[config.mk]
export PLATFORM = asap7
export DESIGN_NAME = uart_hd_line_arbiter
export DESIGN_NICKNAME = d
export VERILOG_FILES = /design/src/rtl/uart_hd_line_arbiter.sv
export SDC_FILE = /design/constraint.sdc
export NUM_CORES = 1
export LEC_CHECK = 0
export ABC_AREA = 1
export BUFFER_PORTS_ARGS = -buffer_cell BUFx2_ASAP7_75t_R
export CAP_MARGIN = 20
export CORE_MARGIN = 1
export CORE_UTILIZATION = 55
export CORNER = BC
export DETAILED_ROUTE_END_ITERATION = 8
export PLACE_DENSITY = 0.79
export SYNTH_ARGS = -nofsm -noshare
export SYNTH_HDL_FRONTEND = slang
export SYNTH_SLANG_ARGS = --single-unit
[constraint.sdc]
# times in ps, capacitances in fF
create_clock -name clk -period 327 [get_ports clk]
set_input_delay 0 -clock clk [delete_from_list [all_inputs] [get_ports clk]]
set_output_delay 0 -clock clk [all_outputs]
set_load 5 [all_outputs]
[src/rtl/uart_hd_line_arbiter.sv]
// Half-duplex UART line arbiter: round-robin grant between two byte
// requesters, 8N1 serialization, line direction control and post-frame guard.
module uart_hd_line_arbiter #(
  parameter int unsigned CLKS_PER_BIT = 16,
  parameter int unsigned GUARD_BITS   = 2
) (
  input  logic       clk,
  input  logic       rst,
  input  logic       req0,
  input  logic [7:0] din0,
  output logic       ack0,
  output logic       done0,
  input  logic       req1,
  input  logic [7:0] din1,
  output logic       ack1,
  output logic       done1,
  input  logic       rx_busy,
  output logic       line_tx,
  output logic       line_oe,
  output logic       owner,
  output logic       busy
);

  localparam int unsigned CW = (CLKS_PER_BIT > 1) ? $clog2(CLKS_PER_BIT) : 1;
  localparam int unsigned GW = (GUARD_BITS > 0) ? $clog2(GUARD_BITS + 1) : 1;
  localparam logic [CW-1:0] CNT_LAST   = CW'(CLKS_PER_BIT - 1);
  localparam logic [GW-1:0] GUARD_LAST = GW'((GUARD_BITS > 0) ? GUARD_BITS - 1 : 0);

  typedef enum logic [2:0] {
    S_IDLE,
    S_START,
    S_DATA,
    S_STOP,
    S_GUARD
  } state_t;

  state_t        state_q, state_d;
  logic [CW-1:0] cnt_q, cnt_d;
  logic [2:0]    bit_q, bit_d;
  logic [GW-1:0] gcnt_q, gcnt_d;
  logic [7:0]    shreg_q, shreg_d;
  logic          owner_q, owner_d;
  logic          last_q, last_d;
  logic          ack0_q, ack0_d;
  logic          ack1_q, ack1_d;
  logic          done0_q, done0_d;
  logic          done1_q, done1_d;
  logic          grant;
  logic          winner;
  logic          bit_end;

  // Next-state, counters, latching and pulse generation
  always_comb begin
    state_d = state_q;
    cnt_d   = cnt_q;
    bit_d   = bit_q;
    gcnt_d  = gcnt_q;
    shreg_d = shreg_q;
    owner_d = owner_q;
    last_d  = last_q;
    ack0_d  = 1'b0;
    ack1_d  = 1'b0;
    done0_d = 1'b0;
    done1_d = 1'b0;
    bit_end = (cnt_q == CNT_LAST);
    // The done cycle is a mandatory idle cycle: no grant is taken on it,
    // so the next ack lands two cycles after done.
    grant   = (req0 | req1) & ~rx_busy & ~(done0_q | done1_q);
    winner  = (req0 & req1) ? ~last_q : req1;

    case (state_q)
      S_IDLE: begin
        if (grant) begin
          state_d = S_START;
          cnt_d   = '0;
          shreg_d = winner ? din1 : din0;
          owner_d = winner;
          last_d  = winner;
          ack0_d  = ~winner;
          ack1_d  = winner;
        end
      end
      S_START: begin
        cnt_d = cnt_q + CW'(1);
        if (bit_end) begin
          cnt_d   = '0;
          bit_d   = '0;
          state_d = S_DATA;
        end
      end
      S_DATA: begin
        cnt_d = cnt_q + CW'(1);
        if (bit_end) begin
          cnt_d   = '0;
          shreg_d = {1'b0, shreg_q[7:1]};
          bit_d   = bit_q + 3'd1;
          if (bit_q == 3'd7) state_d = S_STOP;
        end
      end
      S_STOP: begin
        cnt_d = cnt_q + CW'(1);
        if (bit_end) begin
          cnt_d  = '0;
          gcnt_d = '0;
          if (GUARD_BITS == 0) begin
            state_d = S_IDLE;
            done0_d = ~owner_q;
            done1_d = owner_q;
          end else begin
            state_d = S_GUARD;
          end
        end
      end
      S_GUARD: begin
        cnt_d = cnt_q + CW'(1);
        if (bit_end) begin
          cnt_d  = '0;
          gcnt_d = gcnt_q + GW'(1);
          if (gcnt_q == GUARD_LAST) begin
            state_d = S_IDLE;
            done0_d = ~owner_q;
            done1_d = owner_q;
          end
        end
      end
      default: state_d = S_IDLE;
    endcase
  end

  // State and datapath registers with synchronous reset
  always_ff @(posedge clk) begin
    if (rst) begin
      state_q <= S_IDLE;
      cnt_q   <= '0;
      bit_q   <= '0;
      gcnt_q  <= '0;
      shreg_q <= '0;
      owner_q <= 1'b0;
      last_q  <= 1'b1;
      ack0_q  <= 1'b0;
      ack1_q  <= 1'b0;
      done0_q <= 1'b0;
      done1_q <= 1'b0;
    end else begin
      state_q <= state_d;
      cnt_q   <= cnt_d;
      bit_q   <= bit_d;
      gcnt_q  <= gcnt_d;
      shreg_q <= shreg_d;
      owner_q <= owner_d;
      last_q  <= last_d;
      ack0_q  <= ack0_d;
      ack1_q  <= ack1_d;
      done0_q <= done0_d;
      done1_q <= done1_d;
    end
  end

  // Pad drive: line held only for start/data/stop, released (high) otherwise
  always_comb begin
    line_tx = 1'b1;
    line_oe = 1'b0;
    case (state_q)
      S_START: begin
        line_tx = 1'b0;
        line_oe = 1'b1;
      end
      S_DATA: begin
        line_tx = shreg_q[0];
        line_oe = 1'b1;
      end
      S_STOP: line_oe = 1'b1;
      default: ;
    endcase
  end

  assign ack0  = ack0_q;
  assign ack1  = ack1_q;
  assign done0 = done0_q;
  assign done1 = done1_q;
  assign owner = owner_q;
  assign busy  = (state_q != S_IDLE);

endmodule

* After elaboration in Yosys (flattened, before gate mapping)
Index checks and enable logic that the tools add are counted.
W data, S select, Z words.
** Operators by class
- Add/sub/neg operators :: 3
- Multiply operators :: 0
- Divide/modulo/power cells :: 0
- Order comparisons :: 0
- Equal/unequal tests :: 14
- Shift operators :: 0
- Multiplexer cells :: 24
- Bitwise operators :: 15
- Reductions and logical operators :: 16
** Operators by type and width (number)
- $mux W3 :: 9
- $mux W8 :: 3
- $pmux W8 S2 :: 1
- $pmux W3 S5 :: 1
- $ne A2 B2 Y1 const B :: 7
- $not A1 Y1 :: 10
- $reduce_and A3 Y1 :: 3
- $mux W4 :: 2
- $pmux W4 S2 :: 1
- $reduce_bool A2 Y1 :: 4
- $reduce_or A4 Y1 :: 2
- $reduce_and A7 Y1 :: 1
- $eq A3 B2 Y1 const B :: 2
- $eq A3 B3 Y1 const B :: 2
- $pmux W3 S2 :: 1
- $reduce_or A3 Y1 :: 2
- $add A4 B1 Y4 const B :: 1
- $eq A4 B4 Y1 const B :: 1
- $mux W2 :: 2
- $pmux W2 S2 :: 1
- $reduce_and A2 Y1 :: 2
- $add A3 B1 Y3 const B :: 1
- $and A1 B1 Y1 :: 3
- $eq A3 B1 Y1 const B :: 1
- 7 further kinds :: 9
** Storage, ports and cells
- Bits in registers :: 26
- Latch bits :: 0
- Memory bits (writable) :: 0
- Memory bits (read-only) :: 0
- Input bits :: 21
- Word-level logic and storage cells :: 83
- Memories :: 0

* Depth between registers and ports, before layout
Gate-level depths: netlist of the first run.
- Depth after elaboration :: 5
- Gate-level depth with buffers :: 9
- Mapped depth without buffers :: 8

* Worst setup path after synthesis of the first run
OpenSTA, ideal clock, no wires.
- Path kind :: reg2reg
- From :: reg state_q[1]
- To :: reg state_q[2]
- Library setup time :: 14.2 ps
- Data arrival time :: 160.2 ps
- Data required time :: 312.8 ps
- Setup slack :: 152.6 ps
- Cell stages (with the launch flop) :: 8
- Path buffers :: 0
- Clock period less this slack :: 174.4 ps
- Cell sequence :: DFFHQNx1 > NAND2x2 > NOR2x1 > OAI21x1 > INVx2 > NOR2x1 > NAND3x1 > AOI21x1
** Between the ends
- Word-level cells in the longest chain between the ends :: 3
** RTL lines
- start: declaration :: line 37 : state_t state_q, state_d;
- start signal: assignment :: line 145 : state_q <= state_d;
- $eq A3 B3 Y1 (tied with other cells) :: line 71 : case (state_q)
- $ne A2 B2 Y1 (no source line)
- $reduce_and A7 Y1 (no source line)
Several ways; a longest one is shown, not always the timed one.
A chain may end at the register's enable or synchronous reset.

* Final worst setup path of the first run
- From :: reg state_q[0]
- To :: out line_tx
** Between the ends
- Word-level cells in the longest chain between the ends :: 2
** RTL lines
- $eq A3 B2 Y1 or $eq A3 B1 Y1 (tied branches) :: line 163 : case (state_q)
- $pmux W1 S2 (*) :: line 163
- end: declaration :: line 18 : output logic line_tx,
Mark *: on every way between the ends. The rest lies on a longest branch, timed or not.

==> impl_results.md, run 1 <==
- Post-synthesis cell area: 23.24 um2
- Post-CTS Setup Bufs: 0
- Hold path start: din0[1]
- Clk Latency, worst-skew pair: 38 ps
- Final Skew: 3.159 ps
- Post-synthesis cell count: 190
- Worst Reg2Reg Path Length in Cells: 7
- Syn Area/Cell: 0.1223 um2
- Fraction of layout cells with a size suffix above 1: 33.19%
- Fin. max-slew vios: 0
- Routed WL: 409 um
- Non-Filler Instances: 284
- Inst Count DP: 259
- CP Capture Type: primary output
- # clock sinks: 26
- Top-count cell post-synth: NOR2x1
- Reg clk slew, reported paths: 34 ps
- Die H: 8.500 um
- Yosys warns: 1
- Sequential cell fraction of total power: 49.9%
- Power Dens Cells: 9948 nW/um2
- Total Routing Usage GR: 7.684%
- Storage cell area: 7.582 um2
- Seq/Total Area, Yosys: 32.62%
- Core area: 39.91 um2
- Cts hold-fix bufs: 21
- Inserted Diodes: 0
- Hold Path Depth: 6
- Worst-margin pin slew: 82.69 ps
- Critical Path Max Stage Delay: 58 ps
- Netlist cell types: 26
- Number of synthesized register bits: 26
- Vias per Instance: 5.845
- Die area: 72.25 um2
- Pre-antenna DRT Iters: 2
- Pleak: 16.51 nW
- Sw Share: 35.27%
- Status: complete, no violations
- Critical Path Start Type: flip-flop
- DRC violations left: 0
- Filler cells: 228
- WHS Endpoint: shreg_q[1]
- Std-Cell Rows: 23
- Adder-cell share of the synthesized area: 0%
- Crit Path Category: reg2out
- Asr flop ratio synth: 0%
- Setup slack, reg-to-reg: 126 ps
- Final net count: 260
- CTS tree: built
- Syn_nets: 211
- Number of I/O port buffers: 28
- IO Count: 29
- Starting Density: 58.24%
- Final Cell Area: 27.80 um2
- Die Wd: 8.500 um
- Arr. time, crit path: 212 ps
- Max cap viols: 0
- Yosys top cell area share: 32.62%
- Final Hold Vio Count: 0
- First-pass GRT wire length: 703 um
- Post-DP HPWL: 321.2 um
- R2r endpoint: shreg_q[7]
- Worst EP required: 327 ps
- Max Fclk: 4709 MHz
- Area fraction in compound gates after synthesis: 24.59%
- DR iter-0 viols: 26
- Dpl ws: 136.0 ps
- VDD IR max: 3824 uV
- Final Critical Period: 212.4 ps
- Clock share of power: 19.5%
- Fin Setup TNS: 0 ps
- Internal: 0.0001790 W
- XOR/XNOR Fraction of Synth Area: 0%
- Slew headroom: 74.16%
- RSZ-0062 raised after global routing: no
- Critical path, cell by cell: NAND2x1 -> NOR2x2 -> INVx3 -> OAI21x1 -> BUFx2
- Hold Crit Class: in2reg
- Clock tree buffer depth: 2
- Area Growth Syn to Fin: 19.63%
- WL/cell: 1.440 um
- Critical path launch point: state_q[0]
- Leading area contributor after synthesis: DFFHQNx1
- Largest family of logic cells by synthesized area: simple AND/OR/NAND/NOR gates
- Dpl cell area: 25.98 um2
- GR Overflow Total: 0
- Final worst-path setup slack: 114.6 ps
- Vias: 1,660
- Simple-gate share of the synthesized area: 34.38%
- Critical path peak fanout: 11
- NetSw: 0.00009755 W
- RR Startpoint: state_q[0]
- Slowest-stage cell, CP: DFFHQNx1
- Ys flop type: DFFHQNx1
- Clock buffer count from CTS: 3
- Clock tree root buffer cell: BUFx2
- Antenna viol nets, final: 0
- Post_cts resized: 0
- Comb power frac: 30.6%
- H-tree depth: 1
- Synth area leaders: DFFHQNx1, NOR2x1, AOI21x1
- Final setup vio count: 0
- Fin crit share: 64.94%
- Vias in the first global route: 1,670
- Largest net degree at the start of global routing: 16
- Synth top cells by count: NOR2x1, DFFHQNx1, INVx1, NAND2x1
- GP Congestion: 0.4859
- Multi-input logic area: 13.71 um2
routing by layer:
layer  vias to the layer above  track usage [%]  routed length [um]
M1                         703                -                   -
M2                         870            17.01                 161
M3                          67            16.11                 202
M4                          20            1.906                  25
M5                           0            2.125                  20
M6                           0                0                   0
M7                           -                0                   0
power by group through the flow:
stage          clock network (W)  logic (W)  registers [W]
2_1_floorplan                  0  0.0000664       0.000142
3_3_place_gp                   0  0.0000761       0.000142
3_5_place_dp                   0  0.0000774       0.000142
4_1_cts                0.0000539  0.0000849       0.000138
5_1_grt                0.0000580  0.0000883       0.000138
6_report               0.0000539  0.0000848       0.000138
stage by stage:
stage	utilization (%)	total power [W]	hold WS [ps]
after global routing	69.67	0.0002847	1.589
after global placement	65.11	0.0002185	28.54
final	69.67	0.0002766	2.374
after CTS	69.67	0.0002768	1.703
after floorplan	-	0.0002082	14.63
after detailed placement	65.11	0.0002198	28.28
layout by cell type (no fill, tap or decap):
master    Yosys  layout
BUFx2         2      52
NOR2x1       32      32
DFFHQNx1     26      26
INVx1        20      20
NAND2x1      20      20
AOI21x1      19      19
OAI21x1      19      19
AO21x1       11      11
NAND2x2       6       6
AND2x2        6       6
NAND3x1       4       4
AND3x1        4       4
INVx3         2       3
NOR2x2        3       3
OA21x2        2       2
INVx2         2       2
INVx4         2       2
OR4x1         2       2
OA211x2       1       1
OR3x1         1       1
OR2x2         1       1
OR5x1         1       1
OR2x4         1       1
cell families (layout without fill, tap and decap cells):
kind of cell	count (synthesis)	after routing
buffers and inverters	31	79
DFF	26	26
AOI/OAI and AO/OA	52	52
and+or+nand+nor	81	81
critical path: cells and delay by family, from the launching register on:
family,cells,cell delay [ps]
and+or+nand+nor,2,54
buffers and inverters,2,48
AOI/OAI and AO/OA,1,10
DFF,1,58
worst max path at each step:
stage / cells past startpoint / slack (ps) / end
2_1_floorplan: 7 / 153 / state_q[2]
3_3_place_gp: 7 / 141 / shreg_q[0]
3_5_place_dp: 7 / 136 / shreg_q[6]
4_1_cts: 5 / 115 / line_tx
5_1_grt: 5 / 107 / line_tx
6_report: 5 / 115 / line_tx
sequential cells by signal (all words and copies together) (netlist names):
name and flops:
ack1 1, ack0 1, shreg_q 8, done1 1, last_q 1, state_q 3
owner 1, bit_q 3, done0 1, cnt_q 4, gcnt_q 2
area by class of cell:
| type | count | area share, % |
|---|---|---|
| multi-input combinational | 133 | 49.29 |
| sequential | 26 | 27.27 |
| timing repair buffer | 49 | 12.85 |
| tap | 46 | 4.824 |
| inverter | 26 | 4.719 |
| clock buffer | 3 | 0.7866 |
| clock inverter | 1 | 0.2622 |
(Power assumes the default switching activity.)
==> run 2: changes to the inputs <==
Clock period 327 ps to 217 ps, I/O delays scaled along.
==> run 2 against run 1 <==
Cell count grew 1.4%. Die area is the same. Global-route usage grew 0.11 points. First-iteration DRC count grew 77%. Critical path depth grew 2. Non-clock buffer count grew 4. Combinational power grew 53%. Clock skew grew 0.49 ps. Clock power grew 49%. Critical path type is now reg2reg. Highest routed layer unchanged.
==> impl_results.md, run 2 (same netlist as run 1, synthesis figures left out) <==
- # clock sinks: 26 (unchanged)
- Die H: 8.500 um (unchanged)
- Final Hold Vio Count: 0 (unchanged)
- Antenna viol nets, final: 0 (unchanged)
- Largest net degree at the start of global routing: 16 (unchanged)
- RSZ-0062 raised after global routing: no
- Slew headroom: 84.29% (+10 points)
- Status: complete, no violations
- Final core utilization: 70.48% (+0.80 points)
- Reg clk slew, reported paths: 34 ps (about the same)
- DRC violations left: 0 (unchanged)
- Final Critical Period: 204.7 ps
- Clock tree root buffer cell: BUFx2
- Number of I/O port buffers: 28 (unchanged)
- Routed WL: 411 um (+0.49%)
- First-pass GRT wire length: 715 um (+1.7%)
- Most common cell after layout, fill and taps aside: BUFx2
- Most frequent cells in the layout: BUFx2, NOR2x1, DFFHQNx1
- VDD IR max: 5265 uV (+38%)
- NetSw: 0.0001467 W (+50%)
- Vias: 1,702 (+2.5%)
- Internal: 0.0002710 W (+51%)
- Setup slack, reg-to-reg: 12 ps (-114 ps)
- Largest reg by FF count: shreg_q
- Total Routing Usage GR: 7.795% (+0.11 points)
- Post-DP HPWL: 318 um (-1.0%)
- Filler cells: 217 (-4.8%)
- Hold Crit Class: in2reg
- Clock buffer count from CTS: 3 (unchanged)
- Vias per Instance: 5.910 (+1.1%)
- H-tree depth: 1 (unchanged)
- Pre-antenna DRT Iters: 2 (unchanged)
- Crit Path Category: reg2reg
- Starting Density: 58.24% (unchanged)
- Fraction of layout cells with a size suffix above 1: 34.30% (+1.1 points)
- DR iter-0 viols: 46 (+77%)
- Critical path peak fanout: 8 (-3)
- GR Overflow Total: 0 (unchanged)
- Power Dens Cells: 14,850 nW/um2 (+49%)
- Clk Latency, worst-skew pair: 38 ps (about the same)
- DR WL M3: 207 um (+2.5%)
- Area Growth Syn to Fin: 21.01%
- Largest registers: shreg_q: 8 flops, cnt_q: 4 flops
- Critical Path Start Type: flip-flop
- WL/cell: 1.427 um (-0.91%)
- Clock share of power: 19.2% (-0.3 points)
- Storage cell area: 7.582 um2 (unchanged)
- Clock tree buffer depth: 2 (unchanged)
- Die area: 72.25 um2 (unchanged)
- Worst-margin pin slew: 50.26 ps (-32.44 ps)
- Sw Share: 35.12% (-0.14 points)
- GP Congestion: 0.5021 (+3.3%)
- Multi-input logic area: 13.71 um2 (unchanged)
- Worst EP required: 248 ps (-79 ps)
- M4 routed WL: 31 um (+24%)
- Comb power frac: 31.1% (+0.5 points)
- Inserted Diodes: 0 (unchanged)
- Max reg flops: 8 (unchanged)
- Die Wd: 8.500 um (unchanged)
- Core area: 39.91 um2 (unchanged)
- CTS tree: built
- Fin. max-slew vios: 0 (unchanged)
- M2 WL: 155 um (-3.7%)
- IO Count: 29 (unchanged)
- Sequential cell fraction of total power: 49.7% (-0.2 points)
- Arr. time, crit path: 236 ps (+24 ps)
- CP Capture Type: flip-flop
- Std-Cell Rows: 23 (unchanged)
- Max Fclk: 4885 MHz
- Fin crit share: 94.33%
- Final net count: 264 (+1.5%)
- Max cap viols: 0 (unchanged)
- Vias in the first global route: 1,703 (+2.0%)
- Fin Setup TNS: 0 ps (unchanged)
- Final setup vio count: 0 (unchanged)
- Post-CTS Setup Bufs: 0 (unchanged)
- Pleak: 16.81 nW (+1.8%)
- Final Skew: 3.650 ps (+0.4908 ps)
## run 2: area by class of cell
class / instances / share of cell area (%)
sequential: 26 / 26.96
clock buffer: 3 / 0.7776
clock inverter: 1 / 0.2592
multi-input combinational: 133 / 48.73
timing repair buffer: 53 / 13.84
inverter: 26 / 4.666
tap: 46 / 4.769
## run 2: worst paths after layout
| kind | endpoint | startpoint | depth (start not counted) |
|---|---|---|---|
| hold / removal | shreg_q[4] | rst | 4 |
| setup reg to reg | shreg_q[7] | state_q[2] | 7 |
| hold reg to reg | done1 | owner | 1 |
| setup / recovery | shreg_q[7] | state_q[2] | 7 |
## run 2: through the flow
| stage | std cells | power [W] | area [um2] | hold WS (ps) | worst slack, ps |
|---|---|---|---|---|---|
| final | 288 | 0.0004177 | 28.12 | 1.034 | 12.30 |
| after global routing | 288 | 0.0004314 | 28.12 | 0.9588 | 6.450 |
| after CTS | 288 | 0.0004191 | 28.12 | 1.230 | 15.00 |
| after detailed placement | 261 | 0.0003323 | 26.16 | 27.69 | 33.48 |
| after global placement | 261 | 0.0003296 | 26.16 | 27.49 | 39.30 |
| after floorplan | 190 | 0.0003138 | 23.24 | 14.63 | 42.65 |
## run 2: power by group through the flow
stage / Clock, W / Combinational (W) / Sequential [W]
global route: 0.0000870 / 0.000136 / 0.000208
floorplan: 0 / 0.000100 / 0.000214
global placement: 0 / 0.000115 / 0.000214
finish: 0.0000801 / 0.000130 / 0.000208
detailed placement: 0 / 0.000118 / 0.000215
CTS: 0.0000813 / 0.000130 / 0.000208
## run 2: routing by layer
metal	part of all wire, %	vias up	track usage [%]
M6	0	0	0
M1	-	711	-
M3	50	87	15.88
M5	3.9	0	2.313
M2	38	885	17.45
M4	7.5	19	2.144
M7	0	-	0
## run 2: timing repair
| action | 4_1_cts | 5_1_grt |
|---|---|---|
| gates resized for setup | 0 | 0 |
| hold endpoints to repair | 16 | 0 |
| endpoints found under the setup margin | 0 | 0 |
| hold buffers | 23 | 0 |
## run 2: worst max-delay path: stages (launching register included)
cell and delay [ps]:
DFFHQNx1 58, NAND2x1 27, NOR2x2 20, BUFx3 26, OR4x1 27, BUFx2 14, AOI21x1 8, BUFx2 15
